## config.mk

```make
export PLATFORM = asap7
export DESIGN_NAME = uart_rx
export DESIGN_NICKNAME = d
export VERILOG_FILES = /design/src/rtl/uart_pkg.sv /design/src/rtl/sync_2ff.sv /design/src/rtl/uart_rx.sv
export SDC_FILE = /design/constraint.sdc
export NUM_CORES = 1
export LEC_CHECK = 0
export BUFFER_PORTS_ARGS = -buffer_cell BUFx4_ASAP7_75t_R
export CAP_MARGIN = 5
export CORE_MARGIN = 1
export CORE_UTILIZATION = 30
export CORNER = BC
export DETAILED_ROUTE_END_ITERATION = 8
export PLACE_DENSITY_LB_ADDON = 0.15
export RECOVER_POWER = 100
export SLEW_MARGIN = 20
export SYNTH_ARGS = -nofsm -noshare
export SYNTH_HDL_FRONTEND = slang
export SYNTH_HIERARCHICAL = 1
export SYNTH_MINIMUM_KEEP_SIZE = 0
export SYNTH_SLANG_ARGS = --single-unit
export TNS_END_PERCENT = 30
```

## constraint.sdc

```tcl
# times in ps, capacitances in fF
create_clock -name clk -period 235 [get_ports clk]
set_clock_uncertainty 5 [all_clocks]
set_input_delay 35.25 -clock clk [delete_from_list [all_inputs] [get_ports clk]]
set_output_delay 35.25 -clock clk [all_outputs]
set_load 5 [all_outputs]
```

## src/rtl/uart_pkg.sv

```systemverilog
// Shared UART definitions: receiver state encoding, frame geometry and default baud divisor.
// The receiver's optional even-parity bit is enabled by defining UART_RX_PARITY_EN.
package uart_pkg;

    localparam int unsigned UART_DATA_BITS            = 8;
    localparam int unsigned UART_CLKS_PER_BIT_DEFAULT = 434;

    typedef enum logic [2:0] {
        ST_IDLE,
        ST_START,
        ST_DATA,
`ifdef UART_RX_PARITY_EN
        ST_PARITY,
`endif
        ST_STOP,
        ST_BREAK
    } uart_rx_state_t;

    // Even-parity bit that makes the total count of ones (data + parity) even.
    function automatic logic uart_even_parity(input logic [UART_DATA_BITS-1:0] d);
        return ^d;
    endfunction

endpackage

```

## src/rtl/sync_2ff.sv

```systemverilog
// One-bit two-flop synchronizer for asynchronous inputs, with a configurable reset value.
module sync_2ff #(
    parameter logic RST_VAL = 1'b1
) (
    input  logic clk,
    input  logic rst_n,
    input  logic i_d,
    output logic o_q
);

    logic r_meta;
    logic r_sync;

    always_ff @(posedge clk or negedge rst_n) begin
        if (!rst_n) begin
            r_meta <= RST_VAL;
            r_sync <= RST_VAL;
        end else begin
            r_meta <= i_d;
            r_sync <= r_meta;
        end
    end

    assign o_q = r_sync;

endmodule

```

## src/rtl/uart_rx.sv

```systemverilog
// UART receiver: 8 data bits LSB-first, one stop bit, mid-bit sampling of the synchronized line.
// Define UART_RX_PARITY_EN to expect one even-parity bit between bit 7 and the stop bit.
module uart_rx
    import uart_pkg::*;
#(
    parameter int unsigned CLKS_PER_BIT = UART_CLKS_PER_BIT_DEFAULT
) (
    input  logic                      clk,
    input  logic                      rst_n,
    input  logic                      rx,
    output logic [UART_DATA_BITS-1:0] data,
    output logic                      valid,
    output logic                      frame_err,
    output logic                      busy
);

    localparam int unsigned TW = $clog2(CLKS_PER_BIT);
    localparam int unsigned BW = $clog2(UART_DATA_BITS);

    localparam logic [TW-1:0] HALF_LOAD = TW'(CLKS_PER_BIT / 2 - 1);
    localparam logic [TW-1:0] FULL_LOAD = TW'(CLKS_PER_BIT - 1);
    localparam logic [BW-1:0] LAST_BIT  = BW'(UART_DATA_BITS - 1);

    uart_rx_state_t            r_state;
    logic [TW-1:0]             r_timer;
    logic [BW-1:0]             r_bit_cnt;
    logic [UART_DATA_BITS-1:0] r_shift;
    logic [UART_DATA_BITS-1:0] r_data;
    logic                      r_rx_prev;
    logic                      r_valid;
    logic                      r_frame_err;
    logic                      r_busy;
    logic                      w_rx_s;
    logic                      w_tick;
    logic                      w_par_ok;

    sync_2ff #(
        .RST_VAL (1'b1)
    ) u_rx_sync (
        .clk   (clk),
        .rst_n (rst_n),
        .i_d   (rx),
        .o_q   (w_rx_s)
    );

    assign w_tick = (r_timer == '0);

`ifdef UART_RX_PARITY_EN
    logic r_par_err;

    always_ff @(posedge clk or negedge rst_n) begin
        if (!rst_n) begin
            r_par_err <= 1'b0;
        end else if (r_state == ST_PARITY && w_tick) begin
            r_par_err <= (uart_even_parity(r_shift) != w_rx_s);
        end
    end

    assign w_par_ok = !r_par_err;
`else
    assign w_par_ok = 1'b1;
`endif

    // Receive FSM; the timer free-runs down to zero and each state acts on expiry.
    always_ff @(posedge clk or negedge rst_n) begin
        if (!rst_n) begin
            r_state     <= ST_IDLE;
            r_timer     <= '0;
            r_bit_cnt   <= '0;
            r_shift     <= '0;
            r_data      <= '0;
            r_rx_prev   <= 1'b1;
            r_valid     <= 1'b0;
            r_frame_err <= 1'b0;
            r_busy      <= 1'b0;
        end else begin
            r_valid     <= 1'b0;
            r_frame_err <= 1'b0;
            r_rx_prev   <= w_rx_s;
            if (!w_tick) begin
                r_timer <= r_timer - TW'(1);
            end

            case (r_state)
                ST_IDLE: begin
                    if (r_rx_prev && !w_rx_s) begin
                        r_timer <= HALF_LOAD;
                        r_state <= ST_START;
                        r_busy  <= 1'b1;
                    end
                end

                ST_START: begin
                    if (w_tick) begin
                        if (w_rx_s) begin
                            r_state <= ST_IDLE;
                            r_busy  <= 1'b0;
                        end else begin
                            r_timer   <= FULL_LOAD;
                            r_bit_cnt <= '0;
                            r_state   <= ST_DATA;
                        end
                    end
                end

                ST_DATA: begin
                    if (w_tick) begin
                        r_shift <= {w_rx_s, r_shift[UART_DATA_BITS-1:1]};
                        r_timer <= FULL_LOAD;
                        if (r_bit_cnt == LAST_BIT) begin
`ifdef UART_RX_PARITY_EN
                            r_state <= ST_PARITY;
`else
                            r_state <= ST_STOP;
`endif
                        end else begin
                            r_bit_cnt <= r_bit_cnt + BW'(1);
                        end
                    end
                end

`ifdef UART_RX_PARITY_EN
                ST_PARITY: begin
                    if (w_tick) begin
                        r_timer <= FULL_LOAD;
                        r_state <= ST_STOP;
                    end
                end
`endif

                // Leaving at mid-stop-bit lets a start edge half a bit later be caught.
                ST_STOP: begin
                    if (w_tick) begin
                        if (w_rx_s && w_par_ok) begin
                            r_data  <= r_shift;
                            r_valid <= 1'b1;
                            r_state <= ST_IDLE;
                            r_busy  <= 1'b0;
                        end else if (w_rx_s) begin
                            r_frame_err <= 1'b1;
                            r_state     <= ST_IDLE;
                            r_busy      <= 1'b0;
                        end else begin
                            r_frame_err <= 1'b1;
                            r_state     <= ST_BREAK;
                        end
                    end
                end

                // A held-low line must return high before another frame can start.
                ST_BREAK: begin
                    if (w_rx_s) begin
                        r_state <= ST_IDLE;
                        r_busy  <= 1'b0;
                    end
                end

                default: begin
                    r_state <= ST_IDLE;
                    r_busy  <= 1'b0;
                end
            endcase
        end
    end

    assign data      = r_data;
    assign valid     = r_valid;
    assign frame_err = r_frame_err;
    assign busy      = r_busy;

endmodule

```

## Yosys cells after proc, flatten, opt, wreduce, memory -nomap -nowiden

Cells that the tools add are included.

| storage, ports and cells | value |
|---|---|
| bits of input ports | 3 |
| logic and storage cells | 69 |
| register bits | 37 |
| output and inout bits | 11 |

| cells by class | value |
|---|---|
| equality and inequality tests | 13 |
| reduce and logical (&&, ||, !) cells | 10 |
| muxes and demuxes | 32 |
| bitwise operators | 1 |
| add/sub/neg operators | 2 |

Operators with widths:

| kind | count |
|---|---|
| 9-bit 2-to-1 mux | 5 |
| 3-bit 2-to-1 mux | 11 |
| 9-bit one-hot mux with 3 select lines | 1 |
| 3-bit one-hot mux with 5 select lines | 1 |
| 2-bit inequality test (second input constant) | 7 |
| 1-bit 2-to-1 mux | 11 |
| 9-bit zero test | 1 |
| 9-bit by 1-bit subtractor with 9-bit output (second input constant) | 1 |
| 3-bit by 2-bit == test with 1-bit output (second input constant) | 2 |
| 3-bit == test (second input constant) | 2 |
| 3-bit one-hot mux with 2 select lines | 1 |
| 6-bit AND reduction | 1 |
| 1-bit one-hot mux with 5 select lines | 1 |
| 5-bit AND reduction | 1 |
| 4-bit AND reduction | 1 |
| 3-bit by 1-bit adder with 3-bit output (second input constant) | 1 |
| 3-bit by 1-bit == test with 1-bit output (second input constant) | 1 |
| 3-bit zero test | 1 |
| 3-bit AND reduction | 1 |
| 2-bit 2-to-1 mux | 1 |
| 2-bit by 1-bit inequality test with 1-bit output (second input constant) | 1 |
| 2-bit AND reduction | 1 |
| 2-bit nonzero test | 1 |
| 1-bit logical AND | 1 |
| other kinds (2) | 2 |

## Depth between registers and ports, before layout

Gate-level depths: netlist of the first run.

| depth | value |
|---|---|
| depth after elaboration | 5 |
| gate-level depth with buffers | 7 |
| depth with buffers taken out | 6 |

## By module

The synthesis of the first run kept the hierarchy.

By module, submodules not included:

| module | sequential area each (µm²) | area each (µm²) | cells an instance | times used |
|---|---|---|---|---|
| uart_rx | 13.268 | 25.340 | 168 | 1 |
| sync_2ff | 0.758 | 0.948 | 5 | 1 |

## Least setup slack after synthesis of the first run

Ideal clock, no wire load.

| timing path | value |
|---|---|
| path type | register to register |
| start | reg r_timer[1] |
| end | reg r_data[0] (netlist: data[0]) |
| setup time | 14.7 ps |
| path slack | 35.1 ps |
| arrival time | 180.2 ps |
| period minus slack after synthesis | 199.9 ps |
| required time | 215.3 ps |
| cell stages (with the launch flop) | 6 |
| buffers on the path | 1 |
| cells stage by stage | DFFASRHQNx1 AND5x2 AND2x4 AND5x2 BUFx6f OA21x2 |

| on the way | value |
|---|---|
| longest elaborated chain between the ends | 2 |

RTL lines:

| item | RTL line | text |
|---|---|---|
| from (decl) | uart_rx.sv:25 | `logic [TW-1:0] r_timer;` |
| from (signal assigned) | uart_rx.sv:81 | `r_timer <= r_timer - TW'(1);` |
| 9-bit zero test | uart_rx.sv:46 | `assign w_tick = (r_timer == '0);` |
| 3-bit AND reduction (no source line) | n/a |  |
| to (signal assigned) | uart_rx.sv:135 | `r_data <= r_shift;` |
| to (decl) | uart_rx.sv:28 | `logic [UART_DATA_BITS-1:0] r_data;` |

No other way between the ends.
A chain may end at the register's enable or synchronous reset.

## Final worst setup path of the first run

| timing path | value |
|---|---|
| start | reg r_timer[1] |
| end | reg r_data[4] (netlist: data[4]) |

The elaborated chain is that of the path after synthesis.

==> results of run 1 <==
## critical path: stages, from the launching register on
cell and delay [ps]:
DFFASRHQNx1_ASAP7_75t_R 54, AND5x2_ASAP7_75t_R 41, AND2x4_ASAP7_75t_R 24, AND5x2_ASAP7_75t_R 52, OA21x2_ASAP7_75t_R 24
## cells in the mapped netlist, types with 3 or more instances
| cell | instances |
|---|---|
| DFFASRHQNx1_ASAP7_75t_R | 37 |
| INVx1_ASAP7_75t_R | 22 |
| AND3x1_ASAP7_75t_R | 17 |
| NAND2x1_ASAP7_75t_R | 15 |
| OA21x2_ASAP7_75t_R | 14 |
| AOI21x1_ASAP7_75t_R | 11 |
| AO21x1_ASAP7_75t_R | 8 |
| BUFx2_ASAP7_75t_R | 6 |
| NOR2x1_ASAP7_75t_R | 6 |
| OR4x1_ASAP7_75t_R | 6 |
| AND4x1_ASAP7_75t_R | 5 |
| OR3x1_ASAP7_75t_R | 4 |
| AND2x2_ASAP7_75t_R | 3 |
## cell families after synthesis
| kind of cell | Yosys count | synth area share (%) |
|---|---|---|
| other | 2 | 0.3328 |
| DFF | 37 | 53.36 |
| and+or+nand+nor | 63 | 23.57 |
| AOI/OAI and AO/OA | 37 | 14.86 |
| buffers and inverters | 32 | 6.656 |
| xor gates and xnor gates | 2 | 1.220 |
## power breakdown
part / internal, mW / leakage, nW / switching, mW
clock network: 0.0623 / 0.544 / 0.0831
logic: 0.108 / 10.6 / 0.0980
registers: 0.226 / 3.94 / 0.0381
## registers in the layout, indices dropped and copies added, names as in the netlist
register / flops
busy: 1
data: 8
frame_err: 1
r_bit_cnt: 3
r_rx_prev: 1
r_shift: 8
r_state: 3
r_timer: 9
u_rx_sync/o_q: 1
u_rx_sync/r_meta: 1
valid: 1
## worst max path at each step
stage | start | end | slack (ps)
after floorplan | r_timer[1]$_DFF_PN0_ | data[0]$_DFFE_PN0P_ | 35
after global placement | r_timer[1]$_DFF_PN0_ | data[0]$_DFFE_PN0P_ | 24
after detailed placement | r_timer[1]$_DFF_PN0_ | data[0]$_DFFE_PN0P_ | 23
after CTS | r_timer[1]$_DFF_PN0_ | data[4]$_DFFE_PN0P_ | 20
after global routing | r_timer[1]$_DFF_PN0_ | data[4]$_DFFE_PN0P_ | 13
final | r_timer[1]$_DFF_PN0_ | data[4]$_DFFE_PN0P_ | 18
## stage by stage
| stage | hold WS [ps] | util (%) | power (mW) |
|---|---|---|---|
| CTS | 0.5333 | 37.19 | 0.6217 |
| global placement | 29.74 | 36.23 | 0.4764 |
| floorplan | 4.458 | - | 0.4371 |
| detailed placement | 29.91 | 36.23 | 0.4774 |
| global route | 1.781 | 37.18 | 0.6427 |
| finish | 4.250 | 37.18 | 0.6155 |
## routing by layer
layer	track usage [%]	vias to the layer above	share of wire [%]
M6	0	0	0
M3	8.452	44	47
M4	1.341	14	4.9
M7	0	-	0
M2	10.44	989	44
M5	1.656	0	3.3
M1	-	649	-
## repair_timing
item,4_1_cts,5_1_grt
hold buffers,1,1
gates resized for setup,0,0
endpoints found under the hold margin,1,1
setup buffers,0,0
## area by class of cell
class	count	area, sq um
tie	37	1.618
sequential	37	14.03
timing repair buffer	19	1.764
tap	68	1.983
clock inverter	2	0.1458
fill	442	53.57
inverter	25	1.137
multi-input combinational	102	10.42
clock buffer	6	0.5978
==> results.txt, run 1 <==
- Finish-stage setup viols: 0
- The count of nets left with antenna violations once routing finished came out at 0.
* Endpoints failing hold: 0
- Highest fanout seen on the critical path: 16
- Routed WL per cell: ~1.4 um
* Total number of vias: approximately 1700
- The clock period could shrink to 217.4 ps.
- No sink is reached through more buffers than the 2 on the longest clock path.
* Transition time of the tightest slew-check pin: 124.3 ps
- Worst endpoint required time: 257 ps
* Via count of the first global-routing pass: roughly 1600
* Pin count of the biggest net entering global routing: 38
- Router iterations before antenna repair: 2
- IR analysis of the VDD net gives a maximum drop of between 4 and 5 mV.
* Fin crit share: between 90% and 100%
- Relative area change from synthesis to final layout: 20.58%
- In this run, the number of DRC markers left after iteration 0 of detailed routing was 45.
- The H-tree was split into 2 levels.
- For this design the ratio of total power to cell area is slightly below 20000 nW/um^2.
- Upper clock frequency limit: roughly 4600 MHz
- After routing, the total negative slack on setup checks comes to 0 ps.
- The number of cells on the worst reg-to-reg path is 4.
- Data arrival time of the worst path: ~240 ps
- Remaining global-route overflow: 0
- Type of the worst setup path: reg2reg
* Syn avg cell area: between 0.15 and 0.2 sq um
- The startpoint identified for the worst register-to-register timing path is r_timer[1]$_DFF_PN0_.
- Count of cell types in the netlist: 26
- Cells taking the most area after synthesis: DFFASRHQNx1_ASAP7_75t_R, AND3x1_ASAP7_75t_R, OA21x2_ASAP7_75t_R
- Slack of the worst reg-to-reg path: 18 ps
- Worst slack, placed: 22.86 ps
- Number of maximum-capacitance constraint violations: 0
* Clock Latency Late Sink: about 40 ps
* Register clock-pin slew on the reported worst setup and hold paths: 26 ps
- Area fraction of the dominant cell type after synthesis: 53.36%
- Area of the mapped netlist: approximately 26 sq um
* Proportion of register bits with asynchronous set or reset after synthesis: 100.0%
- In this run the critical register-to-register path is captured at data[4]$_DFFE_PN0P_.
- Global routing used approximately 4.5% of the available tracks.
- Leakage power of the design: approximately 15 nW
- Max-slew violation total from the final report: 0
- Summed over all nets, wire length on M3 after detailed routing comes to about 200 um.
- Number of buffers added on ports: 13
- Leaving out fill and tap cells, the most frequent cells in the layout are DFFASRHQNx1_ASAP7_75t_R, TIEHIx1_ASAP7_75t_R, INVx1_ASAP7_75t_R.
- The path class of the tightest hold or removal check is in2reg.
- Cells with a size suffix above 1 make up 24.12% of the layout.
* Main flop type after synthesis: DFFASRHQNx1_ASAP7_75t_R
* Die boundary width: ~11 um
- The detailed router put a total of approximately 190 um of wire on M2.
- TritonCTS created 5 clock buffers.
- Final Cell Area: around 32 sq um
- Fin worst setup slack: between 15 and 20 ps
- # nets final: 230
- Vertical die dimension: around 11 um
* Mean number of vias per cell: between 5 and 6
- After detailed routing, the number of remaining DRC violations is 0.
- Number of top-level pins: 14
* Wire length of the first global-routing pass: 727 um
- N_diodes: 0
- Detailed placement ended at an HPWL of slightly above 300 um.
* Cell type with the highest aggregate area in the netlist: DFFASRHQNx1_ASAP7_75t_R
- Setup repair after global routing missed its margin: no
* WL final: ~430 um
- Die Footprint: between 100 and 150 sq um
- The share of the Yosys chip area taken by registers is 53.36%.
- Clock net sink count: 37
- The synthesized design contains 37 register bits.
- Hold path start: rx
- Number of placed instances, taps included: 286
* Number of cells traversed by the worst hold path: 2
- Total length of routed M4 wires: around 21 um
* Placer congestion estimate: roughly 0.55
- Effective utilization at floorplan: 30.83%
* Number of synthesis warnings: 33
- Placement-stage cell area: 30.90 sq um
- STA classifies the critical path startpoint as a register.
- STA classifies the critical path endpoint as a register.
- CTS tree: done
- Worst Hold End: u_rx_sync/r_meta$_DFF_PN1_
- For this run, the number of standard cells in the final layout without fillers is between 200 and 300.
- The tree is rooted in a BUFx2_ASAP7_75t_R.
* Result of the run: finished, final reports clean
- The floorplan has 34 rows.
- Synthesis produced a netlist whose cell count is around 170.
* Core footprint: 85.26 sq um
* Relative slew slack: between 60% and 70%
(Power assumes the default switching activity.)
==> run 2: changes to the inputs <==
--- a/config.mk
+++ b/config.mk
@@ -8,11 +8,12 @@
 export BUFFER_PORTS_ARGS = -buffer_cell BUFx4_ASAP7_75t_R
 export CAP_MARGIN = 5
 export CORE_MARGIN = 1
-export CORE_UTILIZATION = 30
+export CORE_UTILIZATION = 25
 export CORNER = BC
 export DETAILED_ROUTE_END_ITERATION = 8
 export PLACE_DENSITY_LB_ADDON = 0.15
 export RECOVER_POWER = 100
+export SKIP_CTS_REPAIR_TIMING = 1
 export SLEW_MARGIN = 20
 export SYNTH_ARGS = -nofsm -noshare
 export SYNTH_HDL_FRONTEND = slang
==> constraint.sdc (replaced) <==
# times in ps, capacitances in fF
create_clock -name clk -period 240 [get_ports clk]
set_clock_uncertainty 5 [all_clocks]
set_input_delay 36 -clock clk [delete_from_list [all_inputs] [get_ports clk]]
set_output_delay 36 -clock clk [all_outputs]
set_load 5 [all_outputs]
==> results.txt, run 2 (synthesis results as in run 1) <==
* Final core utilization: 30.99% (was 37.18%)
* Remaining global-route overflow: 0 (unchanged)
- The number of filler cells placed in the layout is 529 (was 442).
- Relative slew slack: 60.56% (was 61.16%)
* Crit end category: register (unchanged)
- Via count of the first global-routing pass: 1570 (was 1579)
- Number of top-level pins: 14 (unchanged)
- The CTS H-tree depth is 2 (unchanged).
- Maximum root-to-sink buffer count: 2 (unchanged)
- The largest net degree at the start of global routing is 38 (unchanged).
- Die Footprint: 150.2 sq um (was 129.1 sq um)
- Finish-stage setup viols: 0 (unchanged)
* Effective utilization at floorplan: 25.78% (was 30.83%)
- The number of hold violations in the final report came to 0 (unchanged).
- Result of the run: finished, final reports clean (unchanged).
* Relative area change from synthesis to final layout: 20.19% (was 20.58%)
- Critical-path cell list: AND5x2 > AND2x4 > AND5x2 > OA21x2 (unchanged).
- The relative contribution of the clock network to total power was 21.7% (was 23.6%).
- The number of placement rows came to 37 (was 34).
- The combinational share of power came to 33.4% (was 33.5%).
- Time the final worst path needs with I/O delays and setup: 222.3 ps (was 217.4 ps)
* Total number of vias: 1663 (was 1696)
* Commonest cells after routing, fill and taps aside: DFFASRHQNx1_ASAP7_75t_R, TIEHIx1_ASAP7_75t_R, INVx1_ASAP7_75t_R (unchanged)
* Number of buffers added on ports: 13 (unchanged)
- WL final: 449 um (was 428 um)
- The switching power of the nets was 0.2071 mW (was 0.2192 mW).
- The sum of negative setup slack is 0 ps (unchanged).
* Switching part of the total power: 35.58% (was 35.61%)
- Largest Register: r_timer (unchanged)
- Peak per-stage delay on the critical path: 54 ps (about the same)
* CP top delay family: simple AND/OR/NAND/NOR gates (unchanged)
- The internal power consumption was 0.3750 mW (was 0.3963 mW).
* Starting DRC count in detailed routing: 95 (was 45)
* Max-slew violation total from the final report: 0 (unchanged)
- The average wire per cell in the routed design is 1.502 um (was 1.446 um).
* # nets final: 228 (was 230)
- Clock Latency Late Sink: 38 ps (was 39 ps)
- The number of maximum-capacitance constraint violations is 0 (unchanged).
* Router iterations before antenna repair: 2 (unchanged)
* Worst path slowest cell: DFFASRHQNx1_ASAP7_75t_R (unchanged)
- The cell at the root of the clock tree is BUFx2_ASAP7_75t_R (unchanged).
- The total power density per cell area came to 18430 nW/um^2 (was 19420 nW/um^2).
- Max FFs per register: 9 (unchanged)
- Detailed-placement wirelength estimate: 311.4 um (was 309.2 um)
- Register clock-pin slew on the reported worst setup and hold paths: 25 ps (was 26 ps)
- Vertical die dimension: 12.25 um (was 11.36 um)
* Total routing resource utilization after global routing: 3.921% (was 4.459%)
- The routability-driven placement congestion ratio is 0.5029 (was 0.5487).
* CTS tree: done (unchanged)
* Buffers & Inverters on Critical Path: 0 (unchanged)
* Worst endpoint required time: 261 ps (was 257 ps)
- Leakage power of the design: 14.86 nW (was 15.07 nW)
* Transition time of the tightest slew-check pin: 126.2 ps (was 124.3 ps)
- Worst hold slack across all endpoints: 5.240 ps (was 4.250 ps)
- Overall Power: 0.5822 mW (was 0.6155 mW)
- Mean number of vias per cell: 5.562 (was 5.730)
- Fraction of layout instances using a drive strength above 1: 23.11% (was 24.12%)
- Clock net sink count: 37 (unchanged)
* N_diodes: 0 (unchanged)
- The data arrival time of the critical path was 243 ps (was 239 ps).
* Fin crit share: 92.64% (was 92.53%)
- The number of design rule violations left after detail routing came to 0 (unchanged).
- The start-to-end type of the worst setup path is reg2reg (unchanged).
* Worst Setup Start Kind: register (unchanged)
- Area of combinational cells with multiple inputs: 10.42 sq um (unchanged)
- The worst voltage drop across the vdd grid was 3.567 mV (was 4.397 mV).
- Antenna violation net count after detailed routing: 0 (unchanged)
- Wire length of the first global-routing pass: 754 um (was 727 um)
- Sequential fraction of design power: 44.9% (was 42.9%)
- The placeable core region was 102.0 sq um (was 85.26 sq um).
- Die boundary width: 12.25 um (was 11.36 um)
- The highest clock rate came to 4498 MHz (was 4599 MHz).
- Setup repair after global routing missed its margin: no (unchanged).
* Cell mode on critical path: AND5x2_ASAP7_75t_R (unchanged)
- Number of buffers created by CTS: 5 (unchanged)
- The class of the tightest hold or removal check is in2reg (unchanged).
- Highest fanout seen on the critical path: 16 (unchanged)
* Sequential cell area: 14.03 sq um (unchanged)
## run 2: cell types whose count changed in the layout (fill, tap and decap cells not counted)
cell / change
BUFx12_ASAP7_75t_R: -1
BUFx8_ASAP7_75t_R: +1
BUFx2_ASAP7_75t_R: -1
INVx3_ASAP7_75t_R: -2
## run 2: per-layer routing
metal	GRT usage [%]	vias to the layer above	wire length [um]
M1	-	644	-
M2	9.511	964	212
M3	6.942	43	202
M4	1.417	12	22
M5	1.493	0	12
M6	0	0	0
M7	0	-	0
## run 2: metrics by stage
step | cells | area (sq um) | setup WS (ps)
after floorplan | 208 | 27.82 | 40.12
after global placement | 291 | 30.98 | 25.79
after detailed placement | 291 | 30.98 | 24.13
after CTS | 298 | 31.59 | 20.33
after global routing | 299 | 31.59 | 11.06
final | 299 | 31.59 | 17.67
## run 2: path summary, 6_finish.rpt
check,startpoint,to,slack (ps),depth (start not counted)
max reg2reg,r_timer[1]$_DFF_PN0_,data[3]$_DFFE_PN0P_,18,4
max,r_timer[1]$_DFF_PN0_,data[3]$_DFFE_PN0P_,18,4
min reg2reg,u_rx_sync/r_meta$_DFF_PN1_,u_rx_sync/o_q$_DFF_PN1_,30,1
max in group asynchronous,rst_n,u_rx_sync/r_meta$_DFF_PN1_,166,1
min,rx,u_rx_sync/r_meta$_DFF_PN1_,5,2
min in group asynchronous,rst_n,data[3]$_DFFE_PN0P_,13,1
## run 2: cell type report
cell class                 count  share of cell area, %
sequential                    37                  44.39
multi-input combinational    102                  32.99
tap                           74                  6.830
timing repair buffer          17                  5.122
tie                           37                  5.122
inverter                      25                  3.599
clock buffer                   7                  1.938
## run 2: power groups by stage
stage / clock, mW / combinational (mW) / sequential (mW)
after floorplan: 0 / 0.166 / 0.262
after global placement: 0 / 0.195 / 0.268
after detailed placement: 0 / 0.195 / 0.268
after CTS: 0.130 / 0.195 / 0.263
after global routing: 0.137 / 0.203 / 0.267
final: 0.126 / 0.194 / 0.262
==> run 3: changes to the inputs <==
--- a/config.mk
+++ b/config.mk
@@ -8,7 +8,7 @@
 export BUFFER_PORTS_ARGS = -buffer_cell BUFx4_ASAP7_75t_R
 export CAP_MARGIN = 5
 export CORE_MARGIN = 1
-export CORE_UTILIZATION = 25
+export CORE_UTILIZATION = 40
 export CORNER = BC
 export DETAILED_ROUTE_END_ITERATION = 8
 export PLACE_DENSITY_LB_ADDON = 0.15
==> results.txt, run 3 (synthesis results as in run 1) <==
- Combinational cell fraction of total power: 31.3% (was 33.4%)
* Leakage power of the design: 15.21 nW (was 14.86 nW)
- The placeable core region was 63.00 sq um (was 102.0 sq um).
- The number of sinks driven by the clock tree was 37 (unchanged).
- The register share of total power was 42.2% (was 44.9%).
- Fin crit share: 90.11% (was 92.64%)
- The count of inserted antenna diode cells was 0 (unchanged).
- The end point of the critical path was data[7]$_DFFE_PN0P_ (was data[3]$_DFFE_PN0P_).
- Number of maximum-capacitance constraint violations: 0 (unchanged)
- WL final: 396 um (was 449 um)
* Worst endpoint required time: 261 ps (about the same)
- Endpoints failing hold: 0 (unchanged)
- The data arrival time of the critical path was 237 ps (was 243 ps).
- Type of the worst setup path: reg2reg (unchanged)
- The CTS H-tree depth is 2 (unchanged).
- The first-pass iteration count of the detailed router was 3 (was 2).
* Number of top-level pins: 14 (unchanged)
* Total number of vias: 1626 (was 1663)
- The estimated wirelength of the detail-placed design is 287.3 um (was 311.4 um).
- The post-route cell area was 31.49 sq um (was 31.59 sq um).
* Via count of the first global-routing pass: 1404 (was 1570)
- The sum of negative setup slack came to 0 ps (unchanged).
- The number of filler cells placed in the layout came to 345 (was 529).
- Register clock-pin slew on the reported worst setup and hold paths: 24 ps (was 25 ps)
* Starting DRC count in detailed routing: 48 (was 95)
- Count of standard-cell rows: 29 (was 37)
- Relative slew slack: 60.81% (was 60.56%)
- The first-pass GRT wire length was 669 um (was 754 um).
- The global router's overall resource usage is 5.142% (was 3.921%).
- Number of remaining DRC errors: 0 (unchanged)
* Number of buffers added on ports: 13 (unchanged)
- The nature of the critical path startpoint was a register (unchanged).
- Startpoint of the most critical setup path: r_timer[0]$_DFF_PN0_ (was r_timer[1]$_DFF_PN0_)
- Worst reg-to-reg path cell count: 4 (unchanged)
* Number of cells traversed by the worst hold path: 2 (unchanged)
- The overall die height is 10.11 um (was 12.25 um).
- The net count of the finished layout was 229 (was 228).
- Switching part of the total power: 33.62% (was 35.58%)
* Die boundary width: 10.11 um (was 12.25 um)
- The worst setup slack before clock tree synthesis is 28.22 ps (was 24.13 ps).
- The reg-to-reg critical path endpoint is data[7]$_DFFE_PN0P_ (was data[3]$_DFFE_PN0P_).
- Time the final worst path needs with I/O delays and setup: 216.3 ps (was 222.3 ps)
- The launch instance of the worst register-to-register path is r_timer[0]$_DFF_PN0_ (was r_timer[1]$_DFF_PN0_).
* Root buf cell: BUFx2_ASAP7_75t_R (unchanged)
* Max FFs per register: 9 (unchanged)
* Largest Register: r_timer (unchanged)
- Portion of total power attributed to the clock network: 26.5% (was 21.7%)
- Worst-case vdd ir drop: 3.321 mV (was 3.567 mV)
- Effective utilization at floorplan: 41.73% (was 25.78%)
- Clock Latency Late Sink: 38 ps (about the same)
- The total congestion overflow is 0 (unchanged).
- The average wire per cell in the routed design was 1.389 um (was 1.502 um).
* Worst hold slack across all endpoints: 6.036 ps (was 5.240 ps)
- Maximum root-to-sink buffer count: 2 (unchanged)
- Max-slew violation total from the final report: 0 (unchanged)
- The internal power consumption is 0.4127 mW (was 0.3750 mW).
- Fin worst setup slack: 23.73 ps (was 17.67 ps)
- The number of clock buffers inserted by TritonCTS was 5 (unchanged).
- The register-to-register setup slack was 24 ps (was 18 ps).
- Highest fanout seen on the critical path: 16 (unchanged)
* Pin count of the biggest net entering global routing: 38 (unchanged)
- Placement-stage cell area: 30.52 sq um (was 30.98 sq um)
- Commonest cells after routing, fill and taps aside: DFFASRHQNx1_ASAP7_75t_R, TIEHIx1_ASAP7_75t_R, INVx1_ASAP7_75t_R (unchanged).
* Crit end category: register (unchanged)
* Worst min-delay path class: in2reg (unchanged)
- The switching power of the nets is 0.2090 mW (was 0.2071 mW).
* Transition time of the tightest slew-check pin: 125.4 ps (was 126.2 ps)
- Fraction of layout instances using a drive strength above 1: 23.79% (was 23.11%)
- Setup repair after global routing missed its margin: no (unchanged).
- PwrDens: 19740 nW/um^2 (was 18430 nW/um^2)
- Result of the run: finished, final reports clean (unchanged).
- Finish-stage setup viols: 0 (unchanged)
* CTS tree: done (unchanged)
* Upper clock frequency limit: 4624 MHz (was 4498 MHz)
* Die Footprint: 102.1 sq um (was 150.2 sq um)
- Relative area change from synthesis to final layout: 19.80% (was 20.19%)
- Antenna violation net count after detailed routing: 0 (unchanged)
- Mean number of vias per cell: 5.705 (was 5.562)
- The routability-driven placement congestion ratio came to 0.5289 (was 0.5029).
run 3: worst min path at each step:
| stage | slack [ps] | start | end |
|---|---|---|---|
| after global placement | 30 | u_rx_sync/r_meta$_DFF_PN1_ | u_rx_sync/o_q$_DFF_PN1_ |
| final | 6 | rx | u_rx_sync/r_meta$_DFF_PN1_ |
| after detailed placement | 30 | u_rx_sync/r_meta$_DFF_PN1_ | u_rx_sync/o_q$_DFF_PN1_ |
| after CTS | -7 | rx | u_rx_sync/r_meta$_DFF_PN1_ |
| after global routing | 3 | rx | u_rx_sync/r_meta$_DFF_PN1_ |
| after floorplan | 5 | rst_n | r_rx_prev$_DFF_PN1_ |
run 3: power by group through the flow:
stage	clock network (mW)	logic, mW	registers [mW]
final	0.165	0.195	0.262
after global routing	0.176	0.205	0.265
after CTS	0.168	0.195	0.262
after detailed placement	0	0.195	0.268
after global placement	0	0.194	0.267
after floorplan	0	0.166	0.262
run 3: critical path, cell delays in order, from the launching register on:
cell and delay, ps:
DFFASRHQNx1_ASAP7_75t_R 56, AND5x2_ASAP7_75t_R 38, AND2x4_ASAP7_75t_R 24, AND5x2_ASAP7_75t_R 51, OA21x2_ASAP7_75t_R 24
run 3: metrics by stage:
stage	instances	util, %	total power [mW]
6_report	285	49.99	0.6216
5_1_grt	285	49.99	0.6451
4_1_cts	283	49.87	0.6250
3_5_place_dp	275	48.44	0.4626
3_3_place_gp	275	48.44	0.4610
2_1_floorplan	208	-	0.4280
run 3: cell type report:
type | instances | area (sq um) | share of cell area (%)
tap | 58 | 1.691 | 5.370
inverter | 25 | 1.137 | 3.611
tie | 37 | 1.618 | 5.139
multi-input combinational | 102 | 10.42 | 33.10
sequential | 37 | 14.03 | 44.54
clock buffer | 8 | 0.9040 | 2.870
timing repair buffer | 18 | 1.691 | 5.370
run 3: routing by layer:
layer | track usage, % | vias to the layer above | routed length, um
M7 | 0 | - | 0
M6 | 0 | 0 | 0
M5 | 1.437 | 0 | 7
M4 | 1.865 | 11 | 21
M3 | 9.179 | 38 | 188
M2 | 12.89 | 930 | 178
M1 | - | 647 | -
